This run uses the IHP SG13G2 PDK with a modified .lib file. The gates' delay, capacitance and power values were changed, so the results differ from those of the original IHP SG13G2. The other PDK files (.lef, .gds, wire RC) are unchanged.

### src/rtl/mips32_rtype_multicycle_if.sv
// Instruction handshake, preload port and retire strobe of the multi-cycle R-type core.
// The master drives instructions and preloads; the slave (the core) reports retirements.
interface mips32_rtype_multicycle_if #(
  parameter int DATA_W = 32
);
  logic              instr_valid;
  logic [31:0]       instr;
  logic              instr_ready;
  logic              pl_we;
  logic [4:0]        pl_addr;
  logic [DATA_W-1:0] pl_data;
  logic              result_valid;
  logic [DATA_W-1:0] result;
  logic [4:0]        result_rd;
  logic              ovf;
  logic              illegal;

  modport master (
    output instr_valid, instr, pl_we, pl_addr, pl_data,
    input  instr_ready, result_valid, result, result_rd, ovf, illegal
  );

  modport slave (
    input  instr_valid, instr, pl_we, pl_addr, pl_data,
    output instr_ready, result_valid, result, result_rd, ovf, illegal
  );
endinterface

### src/rtl/mips32_rtype_multicycle.sv
// Multi-cycle MIPS R-type core: IDLE -> DECODE -> EXEC -> WB over a 32-entry register file,
// with a one-cycle retire strobe carrying result, destination, overflow and illegal flags.
module mips32_rtype_multicycle #(
  parameter int DATA_W      = 32,
  parameter bit TRAP_ON_OVF = 1'b1
) (
  input logic                    clk,
  input logic                    reset,
  mips32_rtype_multicycle_if.slave bus
);
  localparam int SH_W = $clog2(DATA_W);
  localparam int MSB  = DATA_W - 1;

  typedef enum logic [1:0] {S_IDLE, S_DECODE, S_EXEC, S_WB} state_t;

  state_t            state_q, state_d;
  logic [31:0]       ir_q;
  logic [DATA_W-1:0] regs_q [32];
  logic [DATA_W-1:0] a_q, b_q, alu_q, alu_d, result_q;
  logic              ovf_q, ovf_d, ill_q, ill_d, funct_ok;
  logic              result_valid_q, res_ovf_q, res_ill_q;
  logic [4:0]        result_rd_q;
  logic              accept, pl_take, wb_en;

  logic [5:0]        op, funct;
  logic [4:0]        rs, rt, rd, shamt;
  logic [SH_W-1:0]   sh_imm, sh_var;
  logic [DATA_W-1:0] sum, diff;

  assign op     = ir_q[31:26];
  assign rs     = ir_q[25:21];
  assign rt     = ir_q[20:16];
  assign rd     = ir_q[15:11];
  assign shamt  = ir_q[10:6];
  assign funct  = ir_q[5:0];
  assign sh_imm = SH_W'(shamt);
  assign sh_var = a_q[SH_W-1:0];
  assign sum    = a_q + b_q;
  assign diff   = a_q - b_q;

  always_ff @(posedge clk or posedge reset) begin
    if (reset) state_q <= S_IDLE;
    else       state_q <= state_d;
  end

  always_comb begin
    state_d = state_q;
    accept  = 1'b0;
    case (state_q)
      S_IDLE: begin
        if (bus.instr_valid) begin
          accept  = 1'b1;
          state_d = S_DECODE;
        end
      end
      S_DECODE: state_d = S_EXEC;
      S_EXEC:   state_d = S_WB;
      S_WB:     state_d = S_IDLE;
      default:  state_d = S_IDLE;
    endcase
  end

  always_comb begin
    funct_ok = 1'b0;
    case (funct)
      6'h00, 6'h02, 6'h03, 6'h04, 6'h06, 6'h07,
      6'h20, 6'h21, 6'h22, 6'h23, 6'h24, 6'h25,
      6'h26, 6'h27, 6'h2A, 6'h2B: funct_ok = 1'b1;
      default:                    funct_ok = 1'b0;
    endcase
    ill_d = (op != 6'd0) || !funct_ok;
  end

  always_comb begin
    alu_d = '0;
    ovf_d = 1'b0;
    case (funct)
      6'h24: alu_d = a_q & b_q;
      6'h25: alu_d = a_q | b_q;
      6'h26: alu_d = a_q ^ b_q;
      6'h27: alu_d = ~(a_q | b_q);
      6'h20: begin
        alu_d = sum;
        ovf_d = (a_q[MSB] == b_q[MSB]) && (sum[MSB] != a_q[MSB]);
      end
      6'h21: alu_d = sum;
      6'h22: begin
        alu_d = diff;
        ovf_d = (a_q[MSB] != b_q[MSB]) && (diff[MSB] != a_q[MSB]);
      end
      6'h23: alu_d = diff;
      6'h2A: alu_d = {{(DATA_W-1){1'b0}}, $signed(a_q) < $signed(b_q)};
      6'h2B: alu_d = {{(DATA_W-1){1'b0}}, a_q < b_q};
      6'h00: alu_d = b_q << sh_imm;
      6'h02: alu_d = b_q >> sh_imm;
      6'h03: alu_d = $signed(b_q) >>> sh_imm;
      6'h04: alu_d = b_q << sh_var;
      6'h06: alu_d = b_q >> sh_var;
      6'h07: alu_d = $signed(b_q) >>> sh_var;
      default: alu_d = '0;
    endcase
  end

  // A preload loses to an instruction accepted on the same edge.
  assign pl_take = (state_q == S_IDLE) && !accept && bus.pl_we && (bus.pl_addr != 5'd0);
  assign wb_en   = (state_q == S_WB) && (rd != 5'd0) && !ill_q && !(ovf_q && TRAP_ON_OVF);

  always_ff @(posedge clk or posedge reset) begin
    if (reset) begin
      for (int i = 0; i < 32; i++) regs_q[i] <= '0;
    end else if (wb_en) begin
      regs_q[rd] <= alu_q;
    end else if (pl_take) begin
      regs_q[bus.pl_addr] <= bus.pl_data;
    end
  end

  always_ff @(posedge clk or posedge reset) begin
    if (reset) begin
      ir_q           <= '0;
      a_q            <= '0;
      b_q            <= '0;
      alu_q          <= '0;
      ovf_q          <= 1'b0;
      ill_q          <= 1'b0;
      result_valid_q <= 1'b0;
      result_q       <= '0;
      result_rd_q    <= '0;
      res_ovf_q      <= 1'b0;
      res_ill_q      <= 1'b0;
    end else begin
      result_valid_q <= 1'b0;
      case (state_q)
        S_IDLE: begin
          if (accept) ir_q <= bus.instr;
        end
        S_DECODE: begin
          a_q   <= regs_q[rs];
          b_q   <= regs_q[rt];
          ill_q <= ill_d;
        end
        S_EXEC: begin
          alu_q <= alu_d;
          ovf_q <= ovf_d && !ill_q;
        end
        S_WB: begin
          result_valid_q <= 1'b1;
          result_q       <= ill_q ? '0 : alu_q;
          result_rd_q    <= rd;
          res_ovf_q      <= ovf_q;
          res_ill_q      <= ill_q;
        end
        default: ;
      endcase
    end
  end

  assign bus.instr_ready  = (state_q == S_IDLE);
  assign bus.result_valid = result_valid_q;
  assign bus.result       = result_q;
  assign bus.result_rd    = result_rd_q;
  assign bus.ovf          = res_ovf_q;
  assign bus.illegal      = res_ill_q;
endmodule

### src/flat_wrapper.sv
// flat-port wrapper written by rule: the top's interface ports become plain ports
module mips32_rtype_multicycle_flat 
#(
  parameter int DATA_W      = 32,
  parameter bit TRAP_ON_OVF = 1'b1
)
  (clk, reset, bus_instr_valid, bus_instr, bus_pl_we, bus_pl_addr, bus_pl_data, bus_instr_ready, bus_result_valid, bus_result, bus_result_rd, bus_ovf, bus_illegal);
  mips32_rtype_multicycle_if #(.DATA_W(DATA_W)) bus_i ();
  input logic clk;
  input logic reset;
  input wire logic [$bits(bus_i.instr_valid)-1:0] bus_instr_valid;
  input wire logic [$bits(bus_i.instr)-1:0] bus_instr;
  input wire logic [$bits(bus_i.pl_we)-1:0] bus_pl_we;
  input wire logic [$bits(bus_i.pl_addr)-1:0] bus_pl_addr;
  input wire logic [$bits(bus_i.pl_data)-1:0] bus_pl_data;
  output wire logic [$bits(bus_i.instr_ready)-1:0] bus_instr_ready;
  output wire logic [$bits(bus_i.result_valid)-1:0] bus_result_valid;
  output wire logic [$bits(bus_i.result)-1:0] bus_result;
  output wire logic [$bits(bus_i.result_rd)-1:0] bus_result_rd;
  output wire logic [$bits(bus_i.ovf)-1:0] bus_ovf;
  output wire logic [$bits(bus_i.illegal)-1:0] bus_illegal;
  assign bus_i.instr_valid = bus_instr_valid;
  assign bus_i.instr = bus_instr;
  assign bus_i.pl_we = bus_pl_we;
  assign bus_i.pl_addr = bus_pl_addr;
  assign bus_i.pl_data = bus_pl_data;
  assign bus_instr_ready = bus_i.instr_ready;
  assign bus_result_valid = bus_i.result_valid;
  assign bus_result = bus_i.result;
  assign bus_result_rd = bus_i.result_rd;
  assign bus_ovf = bus_i.ovf;
  assign bus_illegal = bus_i.illegal;
  mips32_rtype_multicycle #(.DATA_W(DATA_W), .TRAP_ON_OVF(TRAP_ON_OVF)) u_core (.clk(clk), .reset(reset), .bus(bus_i));
endmodule
### config.mk
export PLATFORM = ihp-sg13g2
export DESIGN_NAME = mips32_rtype_multicycle_flat
export DESIGN_NICKNAME = d
export VERILOG_FILES = /design/src/rtl/mips32_rtype_multicycle_if.sv /design/src/rtl/mips32_rtype_multicycle.sv /design/src/flat_wrapper.sv
export SDC_FILE = /design/constraint.sdc
export NUM_CORES = 2
export LEC_CHECK = 0
export ABC_CLOCK_PERIOD_IN_PS = 26600
export BUFFER_PORTS_ARGS = -buffer_cell sg13g2_buf_2
export CORE_MARGIN = 20
export CORE_UTILIZATION = 57
export CTS_CLUSTER_DIAMETER = 50
export DETAILED_ROUTE_END_ITERATION = 6
export HOLD_SLACK_MARGIN = 0.08
export LIB_FILES = /design/modified/sg13g2_stdcell_typ_1p20V_25C.lib
export PLACE_DENSITY_LB_ADDON = 0.08
export SYNTH_ARGS = -nofsm -noshare
export SYNTH_HDL_FRONTEND = slang
export SYNTH_SLANG_ARGS = --single-unit
### constraint.sdc
create_clock -name clk -period 26.6 [get_ports clk]
set_input_delay 2.66 -clock clk [delete_from_list [all_inputs] [get_ports clk]]
set_output_delay 2.66 -clock clk [all_outputs]
set_load 0.05 [all_outputs]
### ihp-sg13g2_excerpts/config.mk
# Excerpt of ihp-sg13g2/config.mk
# The design's config.mk overrides what is set with ?=.
export DONT_USE_CELLS += \
sg13g2_lgcp_1 \
sg13g2_sighold \
sg13g2_slgcp_1 \
sg13g2_dfrbp_2
export IO_PLACER_V ?= Metal2
export IO_PLACER_H ?= Metal3
export MIN_ROUTING_LAYER    ?= Metal2
export MAX_ROUTING_LAYER    ?= Metal5
### ihp-sg13g2_excerpts/tech.lef
# Excerpt of ihp-sg13g2/lef/sg13g2_tech.lef
LAYER Metal2
  TYPE ROUTING ;
  DIRECTION VERTICAL ;
  PITCH 0.48 ;
  WIDTH 0.20 ;
END Metal2
LAYER Metal3
  TYPE ROUTING ;
  DIRECTION HORIZONTAL ;
  PITCH 0.42 ;
  WIDTH 0.20 ;
END Metal3
LAYER Metal4
  TYPE ROUTING ;
  DIRECTION VERTICAL ;
  PITCH 0.48 ;
  WIDTH 0.20 ;
END Metal4
LAYER Metal5
  TYPE ROUTING ;
  DIRECTION HORIZONTAL ;
  PITCH 0.42 ;
  WIDTH 0.20 ;
END Metal5
# Excerpt of ihp-sg13g2/lef/sg13g2_stdcell.lef
SITE CoreSite
  CLASS CORE ;
  SIZE 0.48 BY 3.78 ;
END CoreSite
### ihp-sg13g2_excerpts/setRC.tcl
# Excerpt of ihp-sg13g2/setRC.tcl
# Resistance in kohm and capacitance in pF, per um of wire. Final timing uses extracted values instead.
set_layer_rc -layer Metal2 -resistance 2.53519E-03 -capacitance 1.69121E-04
set_layer_rc -layer Metal3 -resistance 1.54329E-03 -capacitance 1.82832E-04
set_layer_rc -layer Metal4 -resistance 6.31424E-04 -capacitance 1.66454E-04
set_layer_rc -layer Metal5 -resistance 6.84051E-04 -capacitance 8.57431E-05
set_wire_rc -signal -resistance 2.07259E-03 -capacitance 1.73072E-04
set_wire_rc -clock -resistance 2.48603E-03 -capacitance 1.44812E-04
### ihp-sg13g2_excerpts/modified/cells.lib
/* modified .lib (not the original values) */
/* Excerpt of the modified library that the flow read. Cells: for some kinds of gate, the type with
   the most total area after synthesis. Some cells of the worst setup path after synthesis are
   included. Some of that path's arcs have their delay table, with only the index points near the
   path's slews and loads. The other tables are samples, cut to their first index points. Other
   cells, attributes and tables are omitted. */
/* /design/modified/sg13g2_stdcell_typ_1p20V_25C.lib (modified) */
library (sg13g2_stdcell_typ_1p20V_25C) {
  delay_model : table_lookup;
  capacitive_load_unit (1,pf);
  leakage_power_unit : "1pW";
  time_unit : "1ns";
  voltage_unit : "1V";
  input_threshold_pct_fall : 50;
  input_threshold_pct_rise : 50;
  nom_voltage : 1.2;
  output_threshold_pct_fall : 50;
  output_threshold_pct_rise : 50;
  slew_lower_threshold_pct_fall : 20;
  slew_lower_threshold_pct_rise : 20;
  slew_upper_threshold_pct_fall : 80;
  slew_upper_threshold_pct_rise : 80;
  power_lut_template (POWER_7x7ds1) {
    variable_1 : input_transition_time;
    variable_2 : total_output_net_capacitance;
  }
  lu_table_template (TIMING_DELAY_7x7ds1) {
    variable_1 : input_net_transition;
    variable_2 : total_output_net_capacitance;
  }
  power_lut_template (passive_POWER_7x1ds1) {
    variable_1 : input_transition_time;
  }
  cell (sg13g2_a21oi_1) {
    area : 9.072;
    pin (Y) {
      direction : "output";
      function : "!((A1*A2)+B1)";
      timing () {
        related_pin : "A1";
        timing_sense : negative_unate;
        timing_type : combinational;
        cell_rise (TIMING_DELAY_7x7ds1) {
          index_1 ("0.0186, 0.0966");
          index_2 ("0.001, 0.0234");
          values ( \
            "0.055354, 0.21087", \
            "0.0857244, 0.249171" \
          );
        }
      }
    }
    pin (A1) {
      direction : "input";
      capacitance : 0.00241114;
    }
    pin (A2) {
      direction : "input";
      capacitance : 0.00243959;
    }
    pin (B1) {
      direction : "input";
      capacitance : 0.00230263;
    }
  }
  cell (sg13g2_a22oi_1) {
    area : 10.8486;
    cell_leakage_power : 190.245;
    pin (Y) {
      direction : "output";
      function : "!((A1*A2)+(B1*B2))";
      internal_power () {
        related_pin : "B2";
        rise_power (POWER_7x7ds1) {
          index_1 ("0.0186, 0.0966");
          index_2 ("0.001, 0.0234");
          values ( \
            "0.00490153, 0.00536437", \
            "0.00439994, 0.00493607" \
          );
        }
      }
    }
    pin (A1) {
      direction : "input";
      capacitance : 0.00248289;
    }
    pin (A2) {
      direction : "input";
      capacitance : 0.00247655;
    }
    pin (B1) {
      direction : "input";
      capacitance : 0.0024303;
    }
    pin (B2) {
      direction : "input";
      capacitance : 0.00241231;
    }
  }
  cell (sg13g2_and2_1) {
    area : 9.072;
    cell_leakage_power : 243.57;
    pin (X) {
      direction : "output";
      function : "(A*B)";
      timing () {
        related_pin : "B";
        timing_sense : positive_unate;
        timing_type : combinational;
        cell_rise (TIMING_DELAY_7x7ds1) {
          index_1 ("0.0186, 0.0966, 0.174");
          index_2 ("0.001, 0.0234");
          values ( \
            "0.0928324, 0.183016", \
            "0.133334, 0.224552", \
            "0.160947, 0.253734" \
          );
        }
      }
    }
    pin (A) {
      direction : "input";
      capacitance : 0.00203405;
    }
    pin (B) {
      direction : "input";
      capacitance : 0.0020289;
    }
  }
  cell (sg13g2_buf_1) {
    area : 7.2576;
    cell_leakage_power : 114.73;
    pin (X) {
      direction : "output";
      function : "A";
    }
    pin (A) {
      direction : "input";
      capacitance : 0.00210495;
    }
  }
  cell (sg13g2_buf_2) {
    area : 9.072;
    pin (X) {
      direction : "output";
      function : "A";
      timing () {
        related_pin : "A";
        timing_sense : positive_unate;
        timing_type : combinational;
        cell_rise (TIMING_DELAY_7x7ds1) {
          index_1 ("0.0186, 0.0966, 0.174");
          index_2 ("0.001, 0.0468");
          values ( \
            "0.0577503, 0.129988", \
            "0.0963137, 0.169665", \
            "0.121265, 0.196142" \
          );
        }
        cell_fall (TIMING_DELAY_7x7ds1) {
          index_1 ("0.0186, 0.0966");
          index_2 ("0.001, 0.0468");
          values ( \
            "0.0628791, 0.126245", \
            "0.100249, 0.164953" \
          );
        }
      }
    }
    pin (A) {
      direction : "input";
      capacitance : 0.00243591;
    }
  }
  cell (sg13g2_dfrbpq_1) {
    area : 48.9888;
    cell_leakage_power : 663.671;
    pin (Q) {
      direction : "output";
      function : "IQ";
      timing () {
        related_pin : "CLK";
        timing_sense : non_unate;
        timing_type : rising_edge;
        cell_rise (TIMING_DELAY_7x7ds1) {
          index_1 ("0.0186, 0.0966");
          index_2 ("0.001, 0.0234");
          values ( \
            "0.157875, 0.223772", \
            "0.195822, 0.262299" \
          );
        }
      }
    }
    pin (CLK) {
      direction : "input";
      capacitance : 0.00204956;
      internal_power () {
        rise_power (passive_POWER_7x1ds1) {
          index_1 ("0.0186, 0.0966, 0.174");
          values ( \
            "0.0130352, 0.0125794, 0.0126105" \
          );
        }
      }
    }
    pin (D) {
      direction : "input";
      capacitance : 0.00105052;
    }
    pin (RESET_B) {
      direction : "input";
      capacitance : 0.00376413;
    }
    ff (IQ,IQN) {
      clear : "RESET_B'";
      clocked_on : "CLK";
      next_state : "D";
    }
  }
  cell (sg13g2_inv_1) {
    area : 5.4432;
    cell_leakage_power : 72.4537;
    pin (Y) {
      direction : "output";
      function : "!(A)";
      timing () {
        related_pin : "A";
        timing_sense : negative_unate;
        timing_type : combinational;
        cell_rise (TIMING_DELAY_7x7ds1) {
          index_1 ("0.0186, 0.0966");
          index_2 ("0.001, 0.0234");
          values ( \
            "0.027968, 0.11546", \
            "0.0541734, 0.173235" \
          );
        }
      }
    }
    pin (A) {
      direction : "input";
      capacitance : 0.00206456;
    }
  }
  cell (sg13g2_mux4_1) {
    area : 38.1024;
    cell_leakage_power : 883.452;
    pin (X) {
      direction : "output";
      function : "(A0*(!S0*!S1))+(A1*(S0*!S1))+(A2*(!S0*S1))+(A3*(S0*S1))";
      timing () {
        related_pin : "A0";
        timing_sense : positive_unate;
        timing_type : combinational;
        cell_rise (TIMING_DELAY_7x7ds1) {
          index_1 ("0.0186, 0.0966, 0.174");
          index_2 ("0.001, 0.0234, 0.039");
          values ( \
            "0.151242, 0.238893, 0.288356", \
            "0.187491, 0.275289, 0.324772", \
            "0.217803, 0.306645, 0.35615" \
          );
        }
      }
      internal_power () {
        related_pin : "S1";
        rise_power (POWER_7x7ds1) {
          index_1 ("0.0186, 0.0966, 0.174");
          index_2 ("0.001, 0.0234, 0.039");
          values ( \
            "0.0144268, 0.0150072, 0.0150959", \
            "0.0149959, 0.015699, 0.0157452", \
            "0.0155235, 0.0160553, 0.016195" \
          );
        }
      }
    }
    pin (A0) {
      direction : "input";
      capacitance : 0.00191986;
    }
    pin (A1) {
      direction : "input";
      capacitance : 0.00190422;
    }
    pin (A2) {
      direction : "input";
      capacitance : 0.00191892;
    }
    pin (A3) {
      direction : "input";
      capacitance : 0.00196154;
    }
    pin (S0) {
      direction : "input";
      capacitance : 0.00569166;
    }
    pin (S1) {
      direction : "input";
      capacitance : 0.00346245;
    }
  }
  cell (sg13g2_nand2_1) {
    area : 7.2576;
    cell_leakage_power : 131.618;
    pin (Y) {
      direction : "output";
      function : "!(A*B)";
      timing () {
        related_pin : "A";
        timing_sense : negative_unate;
        timing_type : combinational;
        cell_rise (TIMING_DELAY_7x7ds1) {
          index_1 ("0.0186, 0.0966");
          index_2 ("0.001, 0.0234");
          values ( \
            "0.0272616, 0.104232", \
            "0.0524467, 0.155416" \
          );
        }
      }
    }
    pin (A) {
      direction : "input";
      capacitance : 0.00207787;
    }
    pin (B) {
      direction : "input";
      capacitance : 0.00214425;
    }
  }
  cell (sg13g2_nor2_1) {
    area : 7.2576;
    cell_leakage_power : 129.361;
    pin (Y) {
      direction : "output";
      function : "!(A+B)";
      timing () {
        related_pin : "B";
        timing_sense : negative_unate;
        timing_type : combinational;
        cell_fall (TIMING_DELAY_7x7ds1) {
          index_1 ("0.0186, 0.0966");
          index_2 ("0.001, 0.0234, 0.039");
          values ( \
            "0.0168928, 0.0567803, 0.0833225", \
            "0.0332613, 0.0922314, 0.121037" \
          );
        }
      }
    }
    pin (A) {
      direction : "input";
      capacitance : 0.0022197;
    }
    pin (B) {
      direction : "input";
      capacitance : 0.00213091;
    }
  }
  cell (sg13g2_o21ai_1) {
    area : 9.072;
    cell_leakage_power : 146.902;
    pin (Y) {
      direction : "output";
      function : "!((A1+A2)*B1)";
      timing () {
        related_pin : "A1";
        timing_sense : negative_unate;
        timing_type : combinational;
        cell_rise (TIMING_DELAY_7x7ds1) {
          index_1 ("0.0186, 0.0966");
          index_2 ("0.001, 0.0234");
          values ( \
            "0.0621626, 0.207973", \
            "0.0886739, 0.23811" \
          );
        }
      }
    }
    pin (A1) {
      direction : "input";
      capacitance : 0.0028321;
    }
    pin (A2) {
      direction : "input";
      capacitance : 0.0028061;
    }
    pin (B1) {
      direction : "input";
      capacitance : 0.00269609;
    }
  }
  cell (sg13g2_or2_1) {
    area : 9.072;
    cell_leakage_power : 237.833;
    pin (X) {
      direction : "output";
      function : "(A+B)";
      timing () {
        related_pin : "A";
        timing_sense : positive_unate;
        timing_type : combinational;
        cell_fall (TIMING_DELAY_7x7ds1) {
          index_1 ("0.0186, 0.0966, 0.174");
          index_2 ("0.001, 0.0234, 0.039");
          values ( \
            "0.102928, 0.174687, 0.214678", \
            "0.135518, 0.208189, 0.248216", \
            "0.15828, 0.23282, 0.273154" \
          );
        }
      }
    }
    pin (A) {
      direction : "input";
      capacitance : 0.00162938;
    }
    pin (B) {
      direction : "input";
      capacitance : 0.0015161;
    }
  }
  cell (sg13g2_xor2_1) {
    area : 14.5152;
    cell_leakage_power : 308.644;
    pin (X) {
      direction : "output";
      function : "(A^B)";
      timing () {
        related_pin : "A";
        timing_sense : non_unate;
        timing_type : combinational;
        cell_rise (TIMING_DELAY_7x7ds1) {
          index_1 ("0.0186, 0.0966, 0.174");
          index_2 ("0.001, 0.0234, 0.039");
          values ( \
            "0.0428701, 0.139187, 0.205154", \
            "0.0637579, 0.16335, 0.229532", \
            "0.0765405, 0.18369, 0.250426" \
          );
        }
      }
    }
    pin (A) {
      direction : "input";
      capacitance : 0.00442386;
    }
    pin (B) {
      direction : "input";
      capacitance : 0.00395442;
    }
  }
}
Results with the modified .lib:
## Word level (Yosys, flattened, before mapping)

Memories as Yosys holds them, arrays and structs flattened.
Index checks and enable logic that the tools add are counted.

- Shift operators: 6
- Magnitude comparators: 8
- Bitwise logic cells: 8
- Equality and inequality tests: 23
- Mux-type cells: 22
- Reduce and logical (&&, ||, !) cells: 25
- $add $sub $neg: 2

Operator list:

| operator | count |
|---|---|
| 1024-bit bitwise mux | 2 |
| 1024-bit 2-to-1 mux | 2 |
| 32-bit one-hot mux with 14 select lines | 1 |
| 32-bit binary-select mux with 5-bit select | 2 |
| 32-bit demux with 5-bit select | 2 |
| 32-bit 2-to-1 mux | 7 |
| 32-bit < comparator | 2 |
| 32-bit by 5-bit left shift with 32-bit output | 2 |
| 32-bit by 5-bit >> shifter with 32-bit output | 2 |
| 32-bit by 5-bit >>> shifter with 32-bit output | 2 |
| 6-bit == test, second input constant | 10 |
| 32-bit adder | 1 |
| 32-bit AND | 1 |
| 32-bit NOT | 1 |
| 32-bit OR | 1 |
| 32-bit subtractor | 1 |
| 32-bit XOR | 1 |
| 6-bit greater-or-equal comparator, second input constant | 4 |
| 5-bit NOT with 6-bit output | 4 |
| 6-bit by 3-bit == test with 1-bit output, second input constant | 3 |
| 6-bit by 2-bit == test with 1-bit output, second input constant | 2 |
| 6-bit by 1-bit < comparator with 1-bit output, second input constant | 2 |
| 1-bit logical AND | 11 |
| 5-bit nonzero test | 2 |
| other kinds (17) | 26 |

- Memory bits (read-only): 64
- Logic and storage cells: 139
- Flip-flop bits (word level): 1,196
- Memories: 1
- Output and inout bits: 41
- Input port bits: 73

Memories:

| name | words | width | read ports | clocked after Yosys merged registers in | wr ports | line | source |
|---|---|---|---|---|---|---|---|
| (no name shown) | 64 | 1 | 1 | 0 | 0 | mips32_rtype_multicycle.sv:65 | `case (funct)` |

## Longest topological paths before layout

- Word-level depth: 8
- Gate-level depth with buffers: 19
- Gate-level depth less buffers: 11

## Least setup slack after synthesis

No wires, ideal clock.

- Path kind: input-to-reg
- Start point: input port bus_pl_addr[1]
- End point: register u_core.regs_q[103] (netlist bit)
- Stages on the path: 15
- Setup time: 0.126 ns
- Slack: 22.637 ns
- Arrival: 3.836 ns
- Data required time: 26.474 ns
- Path buffers: 8
- Cells stage by stage: buf_1 -> or2_1 -> buf_2 -> nor4_1 -> nor2_1 -> buf_2 -> inv_1 -> and2_1 -> buf_2 -> buf_2 -> nor2_1 -> buf_1 -> buf_2 -> buf_2 -> a21oi_1

- Longest elaborated chain between the ends: 8
- Elaborated cells between the ends (all ways): 12
- Those cells by class: order compare: 2; mux: 5; bitwise: 1; reduce/logical: 4

RTL lines:

| element | line | source |
|---|---|---|
| start, declared | flat_wrapper.sv:14 | `input wire logic [$bits(bus_i.pl_addr)-1:0] bus_pl_addr;` |
| 5-bit NOT with 6-bit output (not written as such) | mips32_rtype_multicycle.sv:114 | `regs_q[bus.pl_addr] <= bus.pl_data;` |
| 6-bit greater-or-equal comparator (not written as such) or 6-bit by 1-bit < comparator with 1-bit output (tied branches) | mips32_rtype_multicycle.sv:114 |  |
| 1-bit logical AND (not written as such) | mips32_rtype_multicycle.sv:114 |  |
| 32-bit 2-to-1 mux (not written as such) | mips32_rtype_multicycle.sv:114 |  |
| 32-bit demux with 5-bit select | mips32_rtype_multicycle.sv:114 |  |
| 1024-bit bitwise mux | mips32_rtype_multicycle.sv:114 |  |
| 1024-bit 2-to-1 mux | mips32_rtype_multicycle.sv:113 | `end else if (pl_take) begin` |
| 1024-bit 2-to-1 mux | mips32_rtype_multicycle.sv:111 | `end else if (wb_en) begin` |
| end signal, assigned by index | mips32_rtype_multicycle.sv:112 | `regs_q[rd] <= alu_q;` |
| end signal, assigned by index | mips32_rtype_multicycle.sv:114 |  |
| end, declared | mips32_rtype_multicycle.sv:18 | `logic [DATA_W-1:0] regs_q [32];` |

Parallel ways exist; a longest one is shown, timed or not. The select of a mux whose other input is x is not followed.
A chain may end at the register's enable or synchronous reset.

## Worst setup path in the final report

- Start point: input port bus_instr_valid
- End point: register u_core.regs_q[673] (netlist bit)

- Longest elaborated chain between the ends: 7

RTL lines:

| element | line | source |
|---|---|---|
| start, declared | flat_wrapper.sv:11 | `input wire logic [$bits(bus_i.instr_valid)-1:0] bus_instr_valid;` |
| 1-bit 2-to-1 mux | mips32_rtype_multicycle.sv:51 | `if (bus.instr_valid) begin` |
| 1-bit 2-to-1 mux | mips32_rtype_multicycle.sv:49 | `case (state_q)` |
| 1-bit logical NOT | mips32_rtype_multicycle.sv:105 | `assign pl_take = (state_q == S_IDLE) && !accept && bus.pl_we && (bus.pl_addr != 5'd0);` |
| 1-bit logical AND (3 in a row) | mips32_rtype_multicycle.sv:105 |  |
| 2-bit nonzero test (no line) | -- |  |

No other way between the ends.

## Use of the excerpt's cells after synthesis

Instances and area:

| cell | count | area of all instances (um2) |
|---|---|---|
| dfrbpq_1 | 1,164 | 57,023.0 |
| mux4_1 | 591 | 22,518.5 |
| a22oi_1 | 1,098 | 11,911.8 |
| a21oi_1 | 941 | 8,536.8 |
| nor2_1 | 981 | 7,119.7 |
| buf_1 | 973 | 7,061.6 |
| o21ai_1 | 593 | 5,379.7 |
| buf_2 | 341 | 3,093.6 |
| nand2_1 | 287 | 2,082.9 |
| inv_1 | 122 | 664.1 |
| and2_1 | 62 | 562.5 |
| xor2_1 | 28 | 406.4 |
| or2_1 | 23 | 208.7 |
| other types (24) | 1,039 | 14,567.8 |
| all cells | 8,243 | 141,137.0 |

## Worst setup path after synthesis, arc by arc

No wires, ideal clock.

- Path kind: input-to-reg
- Input arrival: 2.6600 ns

Arc by arc:

| cell | pins | edge in and out | input transition (ns) | load capacitance (pF) | cell delay (ns) | output arrival (ns) |
|---|---|---|---|---|---|---|
| buf_1 | A -> X | fall -> fall | 0.0000 | 0.0074 | 0.0623 | 2.7223 |
| or2_1 | A -> X | fall -> fall | 0.0334 | 0.0024 | 0.1136 | 2.8359 |
| buf_2 | A -> X | fall -> fall | 0.0294 | 0.0177 | 0.0912 | 2.9271 |
| nor4_1 | D -> Y | fall -> rise | 0.0414 | 0.0022 | 0.0714 | 2.9984 |
| nor2_1 | B -> Y | rise -> fall | 0.0798 | 0.0024 | 0.0332 | 3.0316 |
| buf_2 | A -> X | fall -> fall | 0.0211 | 0.0228 | 0.0942 | 3.1258 |
| inv_1 | A -> Y | fall -> rise | 0.0487 | 0.0043 | 0.0526 | 3.1785 |
| and2_1 | B -> X | rise -> rise | 0.0429 | 0.0025 | 0.1114 | 3.2899 |
| buf_2 | A -> X | rise -> rise | 0.0333 | 0.0116 | 0.0817 | 3.3716 |
| buf_2 | A -> X | rise -> rise | 0.0371 | 0.0220 | 0.1001 | 3.4717 |
| nor2_1 | A -> Y | rise -> fall | 0.0580 | 0.0021 | 0.0319 | 3.5036 |
| buf_1 | A -> X | fall -> fall | 0.0196 | 0.0045 | 0.0635 | 3.5671 |
| buf_2 | A -> X | fall -> fall | 0.0252 | 0.0203 | 0.0928 | 3.6599 |
| buf_2 | A -> X | fall -> fall | 0.0451 | 0.0243 | 0.1081 | 3.7680 |
| a21oi_1 | A1 -> Y | fall -> rise | 0.0516 | 0.0010 | 0.0685 | 3.8365 |

- Arrival: 3.8365 ns
- Data required time: 26.4740 ns
- Slack: 22.6375 ns

Results with the modified .lib:
==> metrics.md <==
| Metric | Value |
|---|---|
| Status | `complete, but fails checks` |
| Failing checks | `max-fanout violations` |
| CTS max path bufs | `4` |
| P_leak | `9.46 µW` |
| Layout Skew | `13.5 ps` |
| Hold Vio Cnt, Final | `0` |
| Area share of the largest cell type after synthesis | `0.404` |
| WHS | `279 ps` |
| Die Span X | `538 µm` |
| Unique masters post-synth | `37` |
| Worst Tran Pin Value | `1120 ps` |
| WL Metal4 | `62.8 mm` |
| First-pass GRT wire length | `628 mm` |
| Worst hold path class | `flip-flop to flip-flop` |
| Drt first pass iters | `5` |
| Share of layout cells above drive strength 1 | `0.0544` |
| Slew Limit Fails | `0` |
| Multi-input gate area | `72000 µm²` |
| Crit-path cells | `buf_2 -> nand3b_1 -> nor2_1 -> inv_1 -> nor2_1 -> a21oi_1 -> or3_1 -> buf_1 -> buf_1 -> o21ai_1` |
| Yosys Warn Count | `1` |
| Num CTS Buffers | `244` |
| Layout Cells excl Fill | `8837` |
| Reg area | `57000 µm²` |
| Post-Syn Area | `141000 µm²` |
| Vias/cell | `8.64` |
| CTS tree | `built` |
| Top cells by count, synth | `dfrbpq_1 (1164), a22oi_1 (1098), nor2_1 (981)` |
| Layout Nets | `8763` |
| Vias in the first global route | `70600` |
| Maxcap violations | `0` |
| Area grow syn2layout | `9.52%` |
| Fin crit period | `5000 ps` |
| Core area | `244000 µm²` |
| Post-synthesis sequential area ratio | `0.404` |
| Critical Path Slowest Stage Cell | `nand3b_1` |
| Synth area leaders | `dfrbpq_1 (40%), mux4_1 (16%), a22oi_1 (8.4%)` |
| CTS sink cnt | `1164` |
| Number of cell rows | `130` |
| Peak per-stage delay on the critical path | `510 ps` |
| I/O pin count | `114` |
| Rel. slew slack | `0.554` |
| CTS clk-pin slew, worst paths | `20 ps` |
| Tot GR Track Use | `0.195` |
| HPWL Detailed | `361 mm` |
| Max-fanout violation count | `1` |
| Routed wl Metal3 | `191 mm` |
| Placed cells | `8444` |
| Latest clock arrival within the worst-skew pair | `450 ps` |
| FF+latch count, synth | `1164` |
| Number of DRC markers in iteration 0 | `8717` |
| Crit. End Element | `flip-flop` |
| Clock root buffer | `buf_16` |
| Maximum clock rate | `0.200 GHz` |
| H-tree depth | `5` |
| Syn Area/Cell | `17.1 µm²` |
| Final period utilization | `0.188` |
| Crit path max fanout | `8` |
| Fill count | `11900` |
| Crit path required time | `26900 ps` |
| Via count | `76400` |
| Initial Utilization | `0.578` |
| RSZ-0062 raised after global routing | `no` |
| Post-CTS sizing | `0` |
| Largest net degree at the start of global routing | `17` |
| DIE HEIGHT | `538 µm` |
| Drt drc | `0` |
| Routed len/inst | `51.6 µm` |
| Post-Syn Instances | `8243` |
| Drt total wl | `456 mm` |
| Number of buffers added on ports | `113` |
| Initial antenna violation count | `2` |
| GP Congestion | `0.624` |
| Max Used Layer | `Metal5` |
| Final setup vio count | `0` |
| Number of tapcells | `0` |
| DRT Metal2 WL | `196 mm` |
| Grt ovf | `0` |
| Worst Setup Start Kind | `primary input` |
| Most used DFF post-synth | `dfrbpq_1` |
| Arrival @ worst endpoint | `5300 ps` |
| Hold Buf Count CTS | `0` |
| VDD IR max | `2.31 mV` |
| Top-count cell post-synth | `dfrbpq_1` |
| Antenna-violating nets left | `0` |
| Full die area | `289000 µm²` |
| Largest area contributor in the netlist | `dfrbpq_1` |
| Setup TNS | `0 ps` |
| Pwr Density | `85.8 nW/µm²` |
| Post-CTS Setup Repair Bufs | `0` |
| Net count after synthesis | `8316` |
| Setup CP Type | `primary input to flip-flop` |
## final timing paths
path                                      start                    to  slack, ps  depth (start not counted)
worst min register to register   u_core.b_q[11]        u_core.b_q[11]        280                          2
worst max-delay path            bus_instr_valid    u_core.regs_q[673]      21600                         10
worst min-delay path             u_core.b_q[11]        u_core.b_q[11]        280                          2
min in group asynchronous                 reset    u_core.regs_q[536]       2660                          3
max in group asynchronous                 reset  u_core.bus.result[0]      21910                         12
worst max register to register  u_core.ir_q[18]        u_core.b_q[14]      22600                         14
## cells in the final DEF (no fill, tap or decap), drive strengths merged, types with 10 or more instances in the layout
master     n
a22oi   1098
nor2     981
nor2b     76
dfrbpq  1164
nor4      27
nand4     13
inv      188
and3      10
nand3     60
xnor2     26
xor2      28
buf     1916
nand3b    10
nand2b    99
nand2    288
or2       23
a221oi    94
a21o      66
or3       13
mux2     360
nor3      99
and2      62
mux4     591
o21ai    593
a21oi    944
## cell families (layout without fill, tap and decap cells)
kind of cell              after synthesis  in the layout  synth area share
other                                   0              2                 0
DFF                                  1164           1164             0.404
buffers and inverters                1512           2104            0.0862
xor gates and xnor gates               54             54           0.00555
and+or+nand+nor                      1767           1767            0.0994
muxes                                 951            951             0.206
AOI/OAI and AO/OA                    2795           2795             0.199
## registers in the layout, summed over array words and instances, names as in the netlist
| register | flops |
|---|---|
| u_core.a_q | 32 |
| u_core.state_q | 2 |
| u_core.bus.result_valid | 1 |
| u_core.alu_q | 32 |
| u_core.b_q | 32 |
| u_core.ill_q | 1 |
| u_core.bus.illegal | 1 |
| u_core.bus.result_rd | 5 |
| u_core.bus.ovf | 1 |
| u_core.bus.result | 32 |
| u_core.regs_q | 992 |
| u_core.ir_q | 32 |
| u_core.ovf_q | 1 |
## per-layer routing
layer | up-vias | global-route usage
Metal5 | - | 0.00570
Metal4 | 316 | 0.0408
Metal2 | 37000 | 0.458
Metal3 | 6268 | 0.294
Metal1 | 32800 | -
## where the power goes
part           internal (µW)  switching, µW
Sequential              4000            415
Clock                   2690            603
Combinational           3640           1900
## cell type report
cell class / instances / share of cell area
timing repair buffer: 1585 / 0.0757
multi-input combinational: 5567 / 0.466
clock buffer: 331 / 0.0818
clock inverter: 60 / 0.00347
sequential: 1164 / 0.369
inverter: 128 / 0.00458
antenna: 2 / 0.0000704
## critical path: cells and delay by family
family	cells	cell delay (ps)
AO/OA/AOI/OAI	2	610
buffers and inverters	4	780
AND/OR/NAND/NOR	4	1230
## stage by stage
stage | total power, µW | worst slack [ps] | cell area (µm²) | utilization
after CTS | 13100 | 21870 | 155000 | 0.633
final | 13300 | 21600 | 155000 | 0.633
after detailed placement | 9840 | 21330 | 141000 | 0.579
after floorplan | 9040 | 4090 | 141000 | -
after global placement | 9780 | 21370 | 141000 | 0.579
after global routing | 13600 | 21700 | 155000 | 0.633
Power figures use the tool's default switching activity.
